## src/rtl/circle_raster.sv

```systemverilog
// circle_raster
// Midpoint circle rasteriser that streams framebuffer writes, one octant
// point per clock.
//
// Parameters
//   H_RES, V_RES : visible framebuffer size in pixels / lines
// Ports
//   clk          : clock, all state changes on its rising edge
//   rst_n        : synchronous active-low reset
//   start        : draw request, only looked at while idle
//   cx, cy       : circle center in pixels
//   radius       : circle radius in pixels
//   color        : RGB888 draw color
//   busy         : high whenever a circle is being drawn or finishing
//   done         : one-cycle pulse when a circle is complete
//   writing      : framebuffer write strobe
//   waddr, wdata : framebuffer write address (y*H_RES+x) and data
//
// All outputs are registers. Each clock edge computes the point for the
// slot the machine is about to enter, so the strobe and address appear in
// the same cycle that the slot is consumed.

module circle_raster #(
  parameter int H_RES = 640,
  parameter int V_RES = 480
) (
  input  logic        clk,
  input  logic        rst_n,
  input  logic        start,
  input  logic [9:0]  cx,
  input  logic [8:0]  cy,
  input  logic [9:0]  radius,
  input  logic [23:0] color,
  output logic        busy,
  output logic        done,
  output logic        writing,
  output logic [18:0] waddr,
  output logic [23:0] wdata
);

  typedef enum logic [1:0] {IDLE, PLOT, DONE} state_t;

  localparam logic signed [13:0] HLIM   = 14'(H_RES);
  localparam logic signed [13:0] VLIM   = 14'(V_RES);
  localparam logic [18:0]        HRES_W = 19'(H_RES);

  state_t             state;
  logic [2:0]         k;
  logic signed [13:0] x, y, err;
  logic [9:0]         cx_q;
  logic [8:0]         cy_q;
  logic [23:0]        color_q;

  // One midpoint step, applied when the eighth slot of an iteration retires.
  logic signed [13:0] x_upd, y_upd, err_upd;

  always_comb begin
    y_upd   = y + 14'sd1;
    x_upd   = x;
    err_upd = err + (y_upd <<< 1) + 14'sd1;
    if (!err[13]) begin
      x_upd   = x - 14'sd1;
      err_upd = err + ((y_upd - x_upd) <<< 1) + 14'sd1;
    end
  end

  // Octant state for the slot that will be current after this edge. From
  // IDLE this is slot 0 of a fresh circle taken straight from the inputs.
  logic signed [13:0] nx, ny, nerr;
  logic [2:0]         nk;
  logic [9:0]         ncx;
  logic [8:0]         ncy;

  always_comb begin
    nx   = x;
    ny   = y;
    nerr = err;
    nk   = k + 3'd1;
    ncx  = cx_q;
    ncy  = cy_q;
    if (state == IDLE) begin
      nx   = $signed({4'b0, radius});
      ny   = '0;
      nerr = 14'sd1 - $signed({4'b0, radius});
      nk   = 3'd0;
      ncx  = cx;
      ncy  = cy;
    end else if (k == 3'd7) begin
      nx   = x_upd;
      ny   = y_upd;
      nerr = err_upd;
      nk   = 3'd0;
    end
  end

  // Map the slot onto one of the eight symmetric points and clip it.
  // Negative coordinates are caught by the sign bit; the address uses the
  // low bits only, which are exact whenever the point is on screen.
  logic signed [13:0] dx, dy, px, py;
  logic               on_screen;
  logic [18:0]        addr;

  always_comb begin
    dx = nx;
    dy = ny;
    case (nk)
      3'd0:    begin dx =  nx; dy =  ny; end
      3'd1:    begin dx =  ny; dy =  nx; end
      3'd2:    begin dx = -ny; dy =  nx; end
      3'd3:    begin dx = -nx; dy =  ny; end
      3'd4:    begin dx = -nx; dy = -ny; end
      3'd5:    begin dx = -ny; dy = -nx; end
      3'd6:    begin dx =  ny; dy = -nx; end
      default: begin dx =  nx; dy = -ny; end
    endcase
    px        = $signed({4'b0, ncx}) + dx;
    py        = $signed({5'b0, ncy}) + dy;
    on_screen = !px[13] && !py[13] && (px < HLIM) && (py < VLIM);
    addr      = 19'(py[12:0]) * HRES_W + 19'(px[12:0]);
  end

  // Control FSM. Strobe and done default low so each is a single-cycle
  // event; waddr only moves on real writes so clipped slots leave it quiet.
  always_ff @(posedge clk) begin
    if (!rst_n) begin
      state   <= IDLE;
      k       <= '0;
      x       <= '0;
      y       <= '0;
      err     <= '0;
      cx_q    <= '0;
      cy_q    <= '0;
      color_q <= '0;
      busy    <= 1'b0;
      done    <= 1'b0;
      writing <= 1'b0;
      waddr   <= '0;
      wdata   <= '0;
    end else begin
      done    <= 1'b0;
      writing <= 1'b0;
      case (state)
        IDLE: begin
          if (start) begin
            cx_q    <= cx;
            cy_q    <= cy;
            color_q <= color;
            x       <= nx;
            y       <= ny;
            err     <= nerr;
            k       <= nk;
            state   <= PLOT;
            busy    <= 1'b1;
            writing <= on_screen;
            wdata   <= color;
            if (on_screen) waddr <= addr;
          end
        end
        PLOT: begin
          if (k == 3'd7 && x_upd < y_upd) begin
            state <= DONE;
            done  <= 1'b1;
            k     <= 3'd0;
          end else begin
            x       <= nx;
            y       <= ny;
            err     <= nerr;
            k       <= nk;
            writing <= on_screen;
            wdata   <= color_q;
            if (on_screen) waddr <= addr;
          end
        end
        DONE: begin
          state <= IDLE;
          busy  <= 1'b0;
        end
        default: begin
          state <= IDLE;
          busy  <= 1'b0;
        end
      endcase
    end
  end

endmodule

```

## config.mk

```make
export PLATFORM = ihp-sg13g2
export DESIGN_NAME = circle_raster
export DESIGN_NICKNAME = d
export VERILOG_FILES = /design/src/rtl/circle_raster.sv
export SDC_FILE = /design/constraint.sdc
export NUM_CORES = 1
export LEC_CHECK = 0
export BUFFER_PORTS_ARGS = -buffer_cell sg13g2_buf_2
export CAP_MARGIN = 0
export CORE_ASPECT_RATIO = 1.5
export CORE_MARGIN = 20
export CORE_UTILIZATION = 40
export CTS_CLUSTER_SIZE = 8
export DETAILED_ROUTE_END_ITERATION = 10
export MAX_ROUTING_LAYER = Metal4
export PLACE_DENSITY_LB_ADDON = 0.25
export SYNTH_ARGS = -nofsm -noshare
export SYNTH_HDL_FRONTEND = slang
export SYNTH_SLANG_ARGS = --single-unit
```

## constraint.sdc

```tcl
create_clock -name clk -period 8.5 [get_ports clk]
set_input_delay 1.275 -clock clk [delete_from_list [all_inputs] [get_ports clk]]
set_output_delay 1.275 -clock clk [all_outputs]
set_load 0.005 [all_outputs]
```

## ihp-sg13g2_excerpts/config.mk

```make
# From ihp-sg13g2/config.mk (excerpt)
# A value set with ?= is a default, which the design's own settings replace.
export DONT_USE_CELLS += \
sg13g2_lgcp_1 \
sg13g2_sighold \
sg13g2_slgcp_1 \
sg13g2_dfrbp_2
export CORE_MARGIN ?= 17.5
export PLACE_DENSITY ?= 0.65
export MIN_ROUTING_LAYER    ?= Metal2
export MAX_ROUTING_LAYER    ?= Metal5
```

## ihp-sg13g2_excerpts/tech.lef

```lef
# From ihp-sg13g2/lef/sg13g2_tech.lef (excerpt)
LAYER Metal1
  TYPE ROUTING ;
  DIRECTION HORIZONTAL ;
  PITCH 0.42 ;
  WIDTH 0.16 ;
END Metal1
LAYER Metal2
  TYPE ROUTING ;
  DIRECTION VERTICAL ;
  PITCH 0.48 ;
  WIDTH 0.20 ;
END Metal2
LAYER Metal3
  TYPE ROUTING ;
  DIRECTION HORIZONTAL ;
  PITCH 0.42 ;
  WIDTH 0.20 ;
END Metal3
LAYER Metal4
  TYPE ROUTING ;
  DIRECTION VERTICAL ;
  PITCH 0.48 ;
  WIDTH 0.20 ;
END Metal4
LAYER Metal5
  TYPE ROUTING ;
  DIRECTION HORIZONTAL ;
  PITCH 0.42 ;
  WIDTH 0.20 ;
END Metal5
# From ihp-sg13g2/lef/sg13g2_stdcell.lef (excerpt)
SITE CoreSite
  CLASS CORE ;
  SIZE 0.48 BY 3.78 ;
END CoreSite
```

## ihp-sg13g2_excerpts/setRC.tcl

```tcl
# From ihp-sg13g2/setRC.tcl (excerpt)
# Resistance in kohm and capacitance in pF, per um of wire. Final timing uses extracted values instead.
set_layer_rc -layer Metal2 -resistance 2.53519E-03 -capacitance 1.69121E-04
set_layer_rc -layer Metal3 -resistance 1.54329E-03 -capacitance 1.82832E-04
set_layer_rc -layer Metal4 -resistance 6.31424E-04 -capacitance 1.66454E-04
set_layer_rc -layer Metal5 -resistance 6.84051E-04 -capacitance 8.57431E-05
set_wire_rc -signal -resistance 2.07259E-03 -capacitance 1.73072E-04
set_wire_rc -clock -resistance 2.48603E-03 -capacitance 1.44812E-04
```

## ihp-sg13g2_excerpts/cells.lib

```liberty
/* Excerpt of the cell library that the flow read, with its values unchanged. It holds, for a
   selection of cell families, the type with the most instances after synthesis of run 1. Some cells
   of the worst setup path after layout of run 1 are included. Delay tables are given for some arcs
   of that path. Where several tables fit an arc's edges, the slowest sets its delay; tables that
   set no delay on this path are left out. The other tables are samples, cut to their first index
   points. Other cells, attributes and tables are omitted. */
/* ihp-sg13g2/lib/sg13g2_stdcell_typ_1p20V_25C.lib */
library (sg13g2_stdcell_typ_1p20V_25C) {
  delay_model : table_lookup;
  capacitive_load_unit (1,pf);
  leakage_power_unit : "1pW";
  time_unit : "1ns";
  voltage_unit : "1V";
  input_threshold_pct_fall : 50;
  input_threshold_pct_rise : 50;
  nom_temperature : 25;
  nom_voltage : 1.2;
  output_threshold_pct_fall : 50;
  output_threshold_pct_rise : 50;
  slew_lower_threshold_pct_fall : 20;
  slew_lower_threshold_pct_rise : 20;
  slew_upper_threshold_pct_fall : 80;
  slew_upper_threshold_pct_rise : 80;
  operating_conditions (sg13g2_stdcell_typ_1p20V_25C) {
    process : 1;
    temperature : 25;
    voltage : 1.2;
  }
  power_lut_template (POWER_7x7ds1) {
    variable_1 : input_transition_time;
    variable_2 : total_output_net_capacitance;
  }
  lu_table_template (TIMING_DELAY_7x7ds1) {
    variable_1 : input_net_transition;
    variable_2 : total_output_net_capacitance;
  }
  cell (sg13g2_a21oi_1) {
    area : 9.072;
    cell_leakage_power : 114.477;
    pin (Y) {
      direction : "output";
      function : "!((A1*A2)+B1)";
      timing () {
        related_pin : "B1";
        timing_sense : negative_unate;
        timing_type : combinational;
        when : "(A1 * !A2)";
        cell_fall (TIMING_DELAY_7x7ds1) {
          index_1 ("0.0186, 0.0966, 0.174, 0.3294, 0.6408, 1.263, 2.5074");
          index_2 ("0.001, 0.0234, 0.039, 0.0648, 0.108, 0.18, 0.3");
          values ( \
            "0.0222611, 0.0743531, 0.10908, 0.166455, 0.262454, 0.422416, 0.68893", \
            "0.0440485, 0.120523, 0.158282, 0.216673, 0.31273, 0.47274, 0.739557", \
            "0.0556424, 0.155019, 0.199287, 0.263072, 0.361697, 0.521813, 0.78804", \
            "0.0705636, 0.206756, 0.263456, 0.340963, 0.451861, 0.618426, 0.885465", \
            "0.0902977, 0.282609, 0.35997, 0.462048, 0.600134, 0.793414, 1.07854", \
            "0.11463, 0.387467, 0.498386, 0.638619, 0.826027, 1.07259, 1.41312", \
            "0.142128, 0.521548, 0.682962, 0.887897, 1.14802, 1.48885, 1.93339" \
          );
        }
      }
      internal_power () {
        related_pin : "B1";
        rise_power (POWER_7x7ds1) {
          index_1 ("0.0186, 0.0966");
          index_2 ("0.001, 0.0234, 0.039");
          values ( \
            "0.00220478, 0.00264468, 0.0026041", \
            "0.00214634, 0.00240001, 0.00244723" \
          );
        }
      }
    }
    pin (A1) {
      direction : "input";
      capacitance : 0.00301392;
    }
    pin (A2) {
      direction : "input";
      capacitance : 0.00304949;
    }
    pin (B1) {
      direction : "input";
      capacitance : 0.00287829;
    }
  }
  cell (sg13g2_buf_1) {
    area : 7.2576;
    cell_leakage_power : 110.317;
    pin (X) {
      direction : "output";
      function : "A";
      timing () {
        related_pin : "A";
        timing_sense : positive_unate;
        timing_type : combinational;
        cell_rise (TIMING_DELAY_7x7ds1) {
          index_1 ("0.0186, 0.0966, 0.174, 0.3294, 0.6408, 1.263, 2.5074");
          index_2 ("0.001, 0.0234, 0.039, 0.0648, 0.108, 0.18, 0.3");
          values ( \
            "0.0497009, 0.115315, 0.158891, 0.230819, 0.350969, 0.551218, 0.884669", \
            "0.0829743, 0.149228, 0.192875, 0.26469, 0.385024, 0.585176, 0.91895", \
            "0.103788, 0.170779, 0.214343, 0.286279, 0.406452, 0.606907, 0.940268", \
            "0.132908, 0.202704, 0.246186, 0.317797, 0.437829, 0.63809, 0.971759", \
            "0.172056, 0.249008, 0.292117, 0.363637, 0.483223, 0.683356, 1.01661", \
            "0.224761, 0.315172, 0.358203, 0.429152, 0.5489, 0.747993, 1.08054", \
            "0.295565, 0.406667, 0.45348, 0.525325, 0.64542, 0.845755, 1.1786" \
          );
        }
      }
    }
    pin (A) {
      direction : "input";
      capacitance : 0.00226339;
    }
  }
  cell (sg13g2_dfrbpq_1) {
    area : 48.9888;
    pin (Q) {
      direction : "output";
      function : "IQ";
      timing () {
        related_pin : "CLK";
        timing_sense : non_unate;
        timing_type : rising_edge;
        cell_fall (TIMING_DELAY_7x7ds1) {
          index_1 ("0.0186, 0.0966, 0.174, 0.3294, 0.6408, 1.263, 2.5074");
          index_2 ("0.001, 0.0234, 0.039, 0.0648, 0.108, 0.18, 0.3");
          values ( \
            "0.154285, 0.209118, 0.243731, 0.300859, 0.396453, 0.555453, 0.820278", \
            "0.191894, 0.246853, 0.281603, 0.338701, 0.434144, 0.593605, 0.857955", \
            "0.217177, 0.272107, 0.306819, 0.363899, 0.459339, 0.618299, 0.883161", \
            "0.253708, 0.308658, 0.343414, 0.400468, 0.495945, 0.654813, 0.919667", \
            "0.304544, 0.359502, 0.394272, 0.451322, 0.546755, 0.705678, 0.97054", \
            "0.373717, 0.428682, 0.463415, 0.520528, 0.615938, 0.774976, 1.03977", \
            "0.460282, 0.51517, 0.549932, 0.607023, 0.702482, 0.861511, 1.12629" \
          );
        }
      }
    }
    pin (CLK) {
      direction : "input";
      capacitance : 0.00276968;
    }
    pin (D) {
      direction : "input";
      capacitance : 0.00141962;
    }
    pin (RESET_B) {
      direction : "input";
      capacitance : 0.00508666;
    }
    ff (IQ,IQN) {
      clear : "RESET_B'";
      clocked_on : "CLK";
      next_state : "D";
    }
  }
  cell (sg13g2_nand2_1) {
    area : 7.2576;
    cell_leakage_power : 81.2456;
    pin (Y) {
      direction : "output";
      function : "!(A*B)";
      internal_power () {
        related_pin : "B";
        rise_power (POWER_7x7ds1) {
          index_1 ("0.0186, 0.0966");
          index_2 ("0.001, 0.0234");
          values ( \
            "0.00191815, 0.00206323", \
            "0.00176814, 0.00192937" \
          );
        }
      }
    }
    pin (A) {
      direction : "input";
      capacitance : 0.00288593;
    }
    pin (B) {
      direction : "input";
      capacitance : 0.00297812;
    }
  }
  cell (sg13g2_nor2_1) {
    area : 7.2576;
    cell_leakage_power : 82.9235;
    pin (Y) {
      direction : "output";
      function : "!(A+B)";
    }
    pin (A) {
      direction : "input";
      capacitance : 0.00304068;
    }
    pin (B) {
      direction : "input";
      capacitance : 0.00291906;
    }
  }
  cell (sg13g2_o21ai_1) {
    area : 9.072;
    cell_leakage_power : 126.64;
    pin (Y) {
      direction : "output";
      function : "!((A1+A2)*B1)";
    }
    pin (A1) {
      direction : "input";
      capacitance : 0.00337155;
    }
    pin (A2) {
      direction : "input";
      capacitance : 0.0033406;
    }
    pin (B1) {
      direction : "input";
      capacitance : 0.00320963;
    }
  }
}
```

Cells and area after synthesis of run 1, for the excerpt's cell types:

Cells by type
* nand2_1: count 264, total area 1916.0 um2
* a21oi_1: count 253, total area 2295.2 um2
* nor2_1: count 210, total area 1524.1 um2
* buf_1: count 158, total area 1146.7 um2
* o21ai_1: count 154, total area 1397.1 um2
* dfrbpq_1: count 136, total area 6662.5 um2
* other types (32): count 1020, total area 11975.3 um2
* total: count 2195, total area 26916.9 um2

Worst setup path after layout of run 1, arc by arc:

Extracted parasitics: loads include the wires, and delays are computed at the effective capacitance, not at the whole load.

* kind: flip-flop to flip-flop
* clock arrival at the launching flip-flop: 0.3121 ns

Arcs
* dfrbpq_1: arc CLK to Q, edge in and out rise to fall, input wire delay 0.0000 ns, slew at the input 0.0205 ns, fanout 5, load capacitance 0.0232 pF, arc delay 0.2094 ns
* nor4_1: arc A to Y, edge in and out fall to rise, input wire delay 0.0004 ns, slew at the input 0.0774 ns, fanout 6, load capacitance 0.0446 pF, arc delay 0.6509 ns
* nand3_1: arc A to Y, edge in and out rise to fall, input wire delay 0.0024 ns, slew at the input 0.7747 ns, fanout 4, load capacitance 0.0208 pF, arc delay 0.3973 ns
* nor3_1: arc C to Y, edge in and out fall to rise, input wire delay 0.0003 ns, slew at the input 0.3337 ns, fanout 1, load capacitance 0.0083 pF, arc delay 0.2036 ns
* xor2_1: arc B to X, edge in and out rise to rise, input wire delay 0.0001 ns, slew at the input 0.1784 ns, fanout 5, load capacitance 0.0217 pF, arc delay 0.2492 ns
* a21oi_1: arc A2 to Y, edge in and out rise to fall, input wire delay 0.0003 ns, slew at the input 0.2053 ns, fanout 4, load capacitance 0.0181 pF, arc delay 0.1896 ns
* o21ai_1: arc A2 to Y, edge in and out fall to rise, input wire delay 0.0002 ns, slew at the input 0.1749 ns, fanout 1, load capacitance 0.0039 pF, arc delay 0.1321 ns
* a21oi_1: arc A2 to Y, edge in and out rise to fall, input wire delay 0.0000 ns, slew at the input 0.0974 ns, fanout 1, load capacitance 0.0045 pF, arc delay 0.0886 ns
* o21ai_1: arc A2 to Y, edge in and out fall to rise, input wire delay 0.0000 ns, slew at the input 0.0607 ns, fanout 4, load capacitance 0.0625 pF, arc delay 0.5015 ns
* nand2_1: arc B to Y, edge in and out rise to fall, input wire delay 0.0058 ns, slew at the input 0.6290 ns, fanout 1, load capacitance 0.0037 pF, arc delay 0.1411 ns
* nand2_1: arc B to Y, edge in and out fall to rise, input wire delay 0.0000 ns, slew at the input 0.1048 ns, fanout 1, load capacitance 0.0036 pF, arc delay 0.0635 ns
* a21oi_1: arc B1 to Y, edge in and out rise to fall, input wire delay 0.0000 ns, slew at the input 0.0497 ns, fanout 6, load capacitance 0.0353 pF, arc delay 0.1200 ns
* buf_1: arc A to X, edge in and out fall to fall, input wire delay 0.0001 ns, slew at the input 0.2834 ns, fanout 8, load capacitance 0.0408 pF, arc delay 0.2235 ns
* buf_1: arc A to X, edge in and out fall to fall, input wire delay 0.0017 ns, slew at the input 0.1332 ns, fanout 8, load capacitance 0.0518 pF, arc delay 0.2143 ns
* nand3b_1: arc A_N to Y, edge in and out fall to fall, input wire delay 0.0025 ns, slew at the input 0.1652 ns, fanout 1, load capacitance 0.0071 pF, arc delay 0.1625 ns
* nor3_2: arc B to Y, edge in and out fall to rise, input wire delay 0.0001 ns, slew at the input 0.0889 ns, fanout 8, load capacitance 0.0472 pF, arc delay 0.2966 ns
* buf_1: arc A to X, edge in and out rise to rise, input wire delay 0.0004 ns, slew at the input 0.3190 ns, fanout 8, load capacitance 0.0333 pF, arc delay 0.2278 ns
* buf_1: arc A to X, edge in and out rise to rise, input wire delay 0.0004 ns, slew at the input 0.1425 ns, fanout 8, load capacitance 0.0359 pF, arc delay 0.1964 ns
* mux2_1: arc S to X, edge in and out rise to fall, input wire delay 0.0009 ns, slew at the input 0.1520 ns, fanout 1, load capacitance 0.0036 pF, arc delay 0.1947 ns
* nor2_1: arc B to Y, edge in and out fall to rise, input wire delay 0.0000 ns, slew at the input 0.0372 ns, fanout 1, load capacitance 0.0048 pF, arc delay 0.0637 ns

* arrival time: 4.8541 ns
* data required time: 8.6664 ns
* slack: 3.8123 ns

==> impl_metrics.ini, run 1 <==
[cts]
clk_transition_reported_paths_ns = 0.02
postCtsSetupBuffers = 0
post_cts_resized = 0
clock_latency_ns = 0.31
ctsHoldBuffers = 0
numClockSinks = 136
htreeDepth = 5
clock_path_buffers = 3
clockRootBuffer = buf_16
cts_buffers = 49
cts_tree = built

[logic_synthesis]
yosysUniqueCellTypes = 38
synth_top_area_frac = 0.2475
yosysWarnings = 1
synth_area_leader_cell = dfrbpq_1
synthTopCellsByCount = nand2_1, a21oi_1, nor2_1
avgSynthCellArea_um2 = 12.26
yosysSeqAreaShare = 0.2475
synthTopCellsByArea = dfrbpq_1, a21oi_1, xnor2_1, nand2_1, nor2_1
postSynthCellCount = 2195
post-synth-top-count-cell = nand2_1
ys.flop_type = dfrbpq_1
synth_area_mm2 = 0.02692
yosys_register_bits = 136

[place]
place.gp.congestion = 0.6623
io_buffers = 101
post-dp-hpwl_um = 52760
pre_cts_ws_ns = 3.602

[power]
power_w = 0.003380
p_leak_nw = 2401
ir_drop_uv = 2967
cellPowerDensity_mw_per_mm2 = 113.7

[setup_path]
crit_arrival_ns = 4.85
crit_start = x[0]
endpoint_kind = flop
path_max_fanout = 8
path_class = flop to flop
crit_path_start_kind = flop
cp.required_ns = 8.67
r2r_slack_ns = 3.81
reg2reg_to = waddr[9]
r2r_cells = 19
reg2reg_from = x[0]
endpoint = waddr[9]

[timing]
drv_fanout = 1
final_max_slew_viol_count = 0
setup_viol = 0
final_hold_viol_count = 0
period_needed_ns = 4.688
fin_ws_ns = 3.812
fmax_mhz = 213.3
timing.final.crit_share = 0.5515
rsz0062_at_grt = no
relSlewSlack = 0.6910
worstMarginPinSlew_ns = 0.7747
setup-tns-final_ns = 0
fin_skew_ns = 0.02606

[global_route]
antenna_found_initial = 0
grt_pass1_wl_um = 100800
grt-ovfl-total = 0
grt_pass1_vias = 14960
use_metal4 = 0.006635
grt.metal2_usage = 0.2553
grt.busiest_layer = Metal2
grt_max_degree = 17
metal3_usage = 0.1322
grtUsageTotal = 0.1314

[run_status]
violations = max-fanout violations
status = complete, but fails checks

[layout]
area_growth_pct = 10.47
drive_gt1_frac = 0.07454
antenna_cells = 0
nNetsFinal = 2438

[drt]
routed_wl_um = 65260
wire_per_inst_um = 27.33
routed_via_density = 6.549
first_pass_iters = 5
dr_total_vias = 15640
drtAntennaViolNets = 0
drt-initial-drc-count = 1050
drc = 0

[floorplanning]
start_util = 0.4062
io_pins = 102
die_area_mm2 = 0.09008
core-area_mm2 = 0.06626
fp.dieW_um = 251.8
fp.dieH_um = 357.7
tap_cells = 0
row_count = 83

[min_path]
hold_start = waddr[17]
hold_class = flop to flop

[job]
cap_violations = 0
## power by group
| group | internal, W | switching [W] | total, W |
|---|---|---|---|
| combinational | 0.000463 | 0.000721 | 0.00118 |
| sequential | 0.00100 | 0.0000484 | 0.00105 |
| clock | 0.000837 | 0.000309 | 0.00115 |
| total | 0.00230 | 0.00108 | 0.00338 |
## metrics by stage
| stage | hold slack (ns) | instances | utilization | cell area (µm²) |
|---|---|---|---|---|
| 3_3_place_gp | 0.2860 | 2331 | 0.4146 | 27470 |
| 6_report | 0.2900 | 2388 | 0.4488 | 29740 |
| 4_1_cts | 0.2953 | 2388 | 0.4488 | 29740 |
| 2_1_floorplan | 0.2699 | 2330 | - | 27900 |
| 3_5_place_dp | 0.2901 | 2331 | 0.4146 | 27470 |
| 5_1_grt | 0.3133 | 2388 | 0.4488 | 29740 |
## worst max-delay path, cell delays in order (launching register included)
cell      delay [ns]
dfrbpq_1        0.21
nor4_1          0.65
nand3_1         0.40
nor3_1          0.20
xor2_1          0.25
a21oi_1         0.19
o21ai_1         0.13
a21oi_1         0.09
o21ai_1         0.50
nand2_1         0.14
nand2_1         0.06
a21oi_1         0.12
buf_1           0.22
buf_1           0.21
nand3b_1        0.16
nor3_2          0.30
buf_1           0.23
buf_1           0.20
mux2_1          0.19
nor2_1          0.06
## cell usage in the layout, fill, tap and decap left out, drive strengths merged, types with 51 or more instances in the layout
cell,n
nand3,101
a221oi,62
xnor2,134
inv,62
nor2,215
dfrbpq,136
and2,57
buf,326
nand2,266
nand2b,51
tiehi,136
nor3,62
o21ai,154
a21oi,257
## logic make-up (layout without fill, tap and decap cells)
group                     count (synthesis)  in the layout  synth area share
buffers and inverters                   330            388            0.1083
muxes                                    38             38           0.02561
DFF                                     136            136            0.2475
and+or+nand+nor                         955            955            0.3122
AOI/OAI and AO/OA                       551            551            0.2068
other                                     1            136         0.0002696
xor gates and xnor gates                184            184           0.09922
## worst min-delay path by stage
stage                 end  slack (ns)  depth (start not counted)
6_report        waddr[17]        0.29                          2
5_1_grt        color_q[3]        0.31                          2
4_1_cts           cx_q[5]        0.30                          2
3_5_place_dp      cx_q[5]        0.29                          2
3_3_place_gp      cx_q[5]        0.29                          2
2_1_floorplan   waddr[17]        0.27                          2
## state kept, by name, summed over array words and instances, names as in the netlist
name     count
state        2
waddr       19
done         1
writing      1
k            3
wdata       24
cx_q        10
color_q     24
busy         1
y           14
x           14
err         14
cy_q         9
## metal layers
layer / up-vias / routed length, µm
Metal5: - / 0
Metal1: 7843 / -
Metal2: 7273 / 35770
Metal3: 522 / 25420
Metal4: 0 / 4070
## cell type report
cell class                      count  area, µm²
Timing Repair Buffer              277       2194
Multi-Input combinational cell   1728      17330
Clock buffer                       49       2223
Inverter                           54      295.7
Sequential cell                   136       6662
Fill cell                        4216      36520
Clock inverter                      8      43.55
Tie cell                          136      987.0
(Power assumes the default switching activity.)
==> inputs of run 2 (changes only) <==
==> constraint.sdc (replaced) <==
create_clock -name clk -period 4.8 [get_ports clk]
set_input_delay 0.72 -clock clk [delete_from_list [all_inputs] [get_ports clk]]
set_output_delay 0.72 -clock clk [all_outputs]
set_load 0.005 [all_outputs]
==> run 2 against run 1 <==
  * The run still ends with max-fanout violations unresolved
  * Die area stayed put
  * Worst hold slack gained 0.0021 ns
  * First-iteration DRC count is 0.57% higher
  * Register-to-register slack worse by 3.3 ns
==> impl_metrics.ini, run 2 (same netlist as run 1, synthesis figures left out) <==
[power]
switching_share = 0.3191
comb_power_share = 0.352
ir_drop_uv = 4620
internal_power_w = 0.004081
pwr-share-seq = 0.310
p_leak_nw = 2404
cellPowerDensity_mw_per_mm2 = 200.8
p_clk_frac = 0.338
p_switching_w = 0.001913

[cts]
htreeDepth = 5
clock_latency_ns = 0.30
postCtsSetupBuffers = 0
clockRootBuffer = buf_16
numClockSinks = 136
post_cts_resized = 0
cts_buffers = 49
clock_path_buffers = 3
clk_transition_reported_paths_ns = 0.02
cts_tree = built
ctsHoldBuffers = 0

[global_route]
grt_pass1_wl_um = 102300
grt-ovfl-total = 0
grt_pass1_vias = 14950
antenna_found_initial = 0
grtUsageTotal = 0.1335
grt_max_degree = 17

[layout]
area_growth_pct = 10.93
final_cell_count_no_fill = 2404
final_common_cell = nand2_1
seq_area_mm2 = 0.006662
reg.largest.list = color_q x24, wdata x24, waddr x19
nNetsFinal = 2454
antenna_cells = 0
layout_common_cells = nand2_1, a21oi_1, nor2_1
multi_input_area_mm2 = 0.01733
fill_cells = 4163
drive_gt1_frac = 0.07529

[timing]
hold_slack_ns = 0.2921
fmax_mhz = 234.6
setup-tns-final_ns = 0
timing.final.crit_share = 0.8881
drv_fanout = 1
fin_skew_ns = 0.009061
period_needed_ns = 4.263
final_hold_viol_count = 0
rsz0062_at_grt = no
final_max_slew_viol_count = 0
worstMarginPinSlew_ns = 0.5734
relSlewSlack = 0.7713
setup_viol = 0

[setup_path]
crit_top_cell = o21ai_1
r2r_cells = 19
endpoint_kind = flop
r2r_slack_ns = 0.54
crit_arrival_ns = 4.43
slowest_stage = xnor2_1
crit_path_cell_trace = buf_1, xnor2_1, nor2_1, xnor2_1, a221oi_1, o21ai_1, a221oi_1, o21ai_1, a221oi_1, o21ai_1, nand3_1, nand2_1, o21ai_1, nand3b_1, nor3_2, buf_1, buf_2, mux2_1, nor2_1
crit_family = compound AO/OA/AOI/OAI gates
crit_path_start_kind = flop
reg2reg_to = waddr[2]
cp.required_ns = 4.97
reg2reg_from = k[0]
path_max_fanout = 8
slowest_delay_ns = 0.51
path_class = flop to flop
path_buf_inv = 3

[floorplanning]
row_count = 83
start_util = 0.4062
core-area_mm2 = 0.06626
fp.dieH_um = 357.7
fp.dieW_um = 251.8
tap_cells = 0
die_area_mm2 = 0.09008
io_pins = 102

[drt]
routed_wl_um = 66640
drt-initial-drc-count = 1056
routed_via_density = 6.551
dr_total_vias = 15750
wire_per_inst_um = 27.72
first_pass_iters = 5
drtAntennaViolNets = 0
drc = 0

[place]
place_inst = 2347
place.gp.congestion = 0.6729
post-dp-hpwl_um = 54100
io_buffers = 101

[run_status]
status = complete, but fails checks
violations = max-fanout violations

[min_path]
hold_start = waddr[17]
min_to = waddr[17]
hold_class = flop to flop
hold_depth = 2

[job]
cap_violations = 0
run 2: changes by cell type in the layout (fill, tap and decap cells not counted), sizes merged:
cell  previous run  this run
buf            326       342
run 2: metrics by stage:
stage | power [W] | setup WS, ns | cell area (µm²) | util
finish | 0.005997 | 0.5372 | 29860 | 0.4506
global route | 0.006315 | 0.2201 | 29860 | 0.4506
CTS | 0.005999 | 0.5885 | 29860 | 0.4506
detailed placement | 0.003950 | 0.5049 | 27590 | 0.4164
global placement | 0.003917 | 0.6226 | 27590 | 0.4164
floorplan | 0.003510 | 1.544 | 27900 | -
run 2: final cells by class:
cell class,instances,area share
Timing Repair Buffer,293,0.07754
Inverter,54,0.009905
Tie cell,136,0.03306
Multi-Input combinational cell,1728,0.5805
Clock inverter,8,0.001458
Sequential cell,136,0.2231
Clock buffer,49,0.07444
run 2: worst max-delay path by stage:
stage | slack [ns] | from | cells after the start | end
final | 0.54 | k[0] | 19 | waddr[2]
after global routing | 0.22 | k[2] | 21 | waddr[2]
after CTS | 0.59 | k[0] | 19 | waddr[2]
after global placement | 0.62 | radius[1] | 18 | waddr[2]
after floorplan | 1.54 | radius[1] | 23 | waddr[17]
after detailed placement | 0.50 | radius[1] | 18 | waddr[2]
run 2: power by group through the flow:
stage	combinational (W)	clock, W	sequential, W
final	0.00211	0.00203	0.00186
after global routing	0.00234	0.00210	0.00187
after CTS	0.00210	0.00204	0.00186
after detailed placement	0.00208	0	0.00187
after global placement	0.00205	0	0.00187
after floorplan	0.00169	0	0.00182
run 2: routing by layer:
| layer | GRT usage | vias up | routed length (µm) | share of wire |
|---|---|---|---|---|
| Metal1 | - | 7862 | - | - |
| Metal2 | 0.2633 | 7214 | 36470 | 0.55 |
| Metal3 | 0.1323 | 672 | 25690 | 0.39 |
| Metal4 | 0.005346 | 0 | 4480 | 0.067 |
| Metal5 | - | - | 0 | 0 |
run 2: worst min-delay path, cell delays in order, from the launching register on:
cell,delay (ns)
dfrbpq_1,0.17
nand2_1,0.04
o21ai_1,0.04
==> inputs of run 3 (changes only) <==
==> constraint.sdc (replaced) <==
create_clock -name clk -period 3.95 [get_ports clk]
set_input_delay 0.5925 -clock clk [delete_from_list [all_inputs] [get_ports clk]]
set_output_delay 0.5925 -clock clk [all_outputs]
set_load 0.005 [all_outputs]
==> run 3 against run 2 <==
  * The flow still finishes with violations (max-fanout violations)
  * Clock skew grew 0.0026 ns
  * Worst hold slack worse by 0.0017 ns
  * Critical path depth is 4 higher
  * Clock power increased by 21%
  * First-iteration DRC count decreased by 3.7%
  * Die area is the same
  * Fmax increased by 18%
  * Highest routed layer unchanged
==> impl_metrics.ini, run 3 (same netlist as run 1, synthesis figures left out) <==
[power]
ir_drop_uv = 4766
p_clk_frac = 0.334
comb_power_share = 0.359
p_switching_w = 0.002328
pwr-share-seq = 0.307
p_leak_nw = 2363
cellPowerDensity_mw_per_mm2 = 241.4
internal_power_w = 0.005030
switching_share = 0.3163

[global_route]
antenna_found_initial = 0
grtUsageTotal = 0.1326
grt_pass1_vias = 15210
grt.metal2_usage = 0.2566
metal3_usage = 0.1315
grt-ovfl-total = 0
grt_max_degree = 17
grt.busiest_layer = Metal2
use_metal4 = 0.009833
grt_pass1_wl_um = 101800

[timing]
fmax_mhz = 276.5
final_hold_viol_count = 0
fin_ws_ns = 0.3339
timing.final.crit_share = 0.9155
period_needed_ns = 3.616
worstMarginPinSlew_ns = 0.3885
final_max_slew_viol_count = 0
drv_fanout = 1
relSlewSlack = 0.8451
fin_skew_ns = 0.01167
setup_viol = 0
rsz0062_at_grt = yes

[floorplanning]
tap_cells = 0
fp.dieH_um = 357.7
core-area_mm2 = 0.06626
start_util = 0.4062
io_pins = 102
row_count = 83
fp.dieW_um = 251.8
die_area_mm2 = 0.09008

[min_path]
hold_depth = 2
hold_start = waddr[17]
hold_class = flop to flop

[setup_path]
path_max_fanout = 8
path_class = flop to flop
path_buf_inv = 8
crit_arrival_ns = 3.77
endpoint_kind = flop
slowest_delay_ns = 0.28
crit_start = x[0]
crit_path_cell_trace = buf_1, buf_1, nor3_2, or4_1, buf_1, and4_1, nor4_2, a221oi_1, buf_2, o21ai_1, a221oi_1, buf_2, o21ai_1, a21o_1, nand2_1, o21ai_1, nand3b_1, nor3_2, buf_2, buf_8, buf_1, nor2_1, nor3_1
crit_family = simple AND/OR/NAND/NOR gates
cp.required_ns = 4.11
crit_path_start_kind = flop
slowest_stage = or4_1
crit_top_cell = buf_1
reg2reg_from = x[0]
r2r_cells = 23
path_depth = 23

[drt]
dr_wl_metal3_um = 25610
routed_wl_um = 66330
wire_per_inst_um = 26.88
first_pass_iters = 5
routed_via_density = 6.456
wirelength_metal2_um = 35790
drt-initial-drc-count = 1017
drtAntennaViolNets = 0
drc = 0
wl_metal4_um = 4929
dr_total_vias = 15930

[job]
cap_violations = 0

[layout]
antenna_cells = 0
final_cell_count_no_fill = 2467
reg.largest.list = color_q x24, wdata x24, waddr x19
area_growth_pct = 13.29
final_common_cell = nand2_1
drive_gt1_frac = 0.08512
nNetsFinal = 2517
layout_common_cells = nand2_1, a21oi_1, buf_1

[cts]
htreeDepth = 5
clockRootBuffer = buf_16
clock_latency_ns = 0.30
ctsHoldBuffers = 0
clk_transition_reported_paths_ns = 0.02
cts_tree = built
cts_buffers = 49
numClockSinks = 136
clock_path_buffers = 3

[run_status]
violations = max-fanout violations
status = complete, but fails checks

[place]
post-dp-hpwl_um = 54050
place.gp.congestion = 0.6694
place_inst = 2386
io_buffers = 101
pre_cts_ws_ns = 0.02662
run 3: cell count changes in the layout (fill, tap and decap cells not counted):
cell | previous run | this run
buf_1 | 189 | 227
buf_2 | 104 | 120
buf_4 | 0 | 3
buf_8 | 0 | 6
nor3_1 | 54 | 53
nor3_2 | 8 | 9
nor4_1 | 26 | 24
nor4_2 | 6 | 8
or2_1 | 28 | 27
or2_2 | 0 | 1
run 3: worst reg2reg max path, stage delays in order (launching register included):
cell      delay [ns]
dfrbpq_1        0.23
buf_1           0.17
buf_1           0.18
nor3_2          0.09
or4_1           0.28
buf_1           0.14
and4_1          0.11
nor4_2          0.23
a221oi_1        0.15
buf_2           0.14
o21ai_1         0.17
a221oi_1        0.12
buf_2           0.13
o21ai_1         0.18
a21o_1          0.17
nand2_1         0.08
o21ai_1         0.08
nand3b_1        0.15
nor3_2          0.17
buf_2           0.17
buf_8           0.11
buf_1           0.11
nor2_1          0.05
nor3_1          0.09
run 3: cell type report:
class	instances	area [µm²]
clock inverters	8	43.55
repair buffers	356	2921
tie cells	136	987.0
clock buffers	49	2223
flip-flops and latches	136	6662
fillers	4188	35770
inverters	54	295.7
multi-input cells	1728	17360
run 3: path summary, 6_finish.rpt:
| path | end | slack [ns] |
|---|---|---|
| max | waddr[1] | 0.33 |
| min reg2reg | waddr[17] | 0.29 |
| min | waddr[17] | 0.29 |
| max reg2reg | waddr[1] | 0.33 |
run 3: per-stage QoR:
stage | hold slack [ns] | cell area [µm²] | setup TNS (ns) | total power (W) | utilization
after floorplan | 0.2699 | 27900 | 0 | 0.004266 | -
after global placement | 0.2785 | 27990 | 0 | 0.004810 | 0.4223
after detailed placement | 0.2878 | 27990 | 0 | 0.004852 | 0.4223
after CTS | 0.2937 | 30250 | 0 | 0.007344 | 0.4565
after global routing | 0.3063 | 30500 | -0.01197 | 0.007757 | 0.4602
final | 0.2903 | 30500 | 0 | 0.007361 | 0.4602
run 3: power by group through the flow:
stage	registers, W	logic [W]	clock network (W)
CTS	0.00226	0.00260	0.00249
floorplan	0.00221	0.00205	0
global placement	0.00227	0.00254	0
detailed placement	0.00227	0.00258	0
global route	0.00228	0.00292	0.00255
finish	0.00226	0.00264	0.00246
run 3: timing repair:
item / CTS / global route
resized for setup: 0 / 7
setup endpoints to repair: 0 / 22
setup buffers: 0 / 24
run 3: layer usage:
metal   vias to the layer above  share of wire
Metal1                     8008              -
Metal2                     7264           0.54
Metal3                      654           0.39
Metal4                        0          0.074
Metal5                        -              0
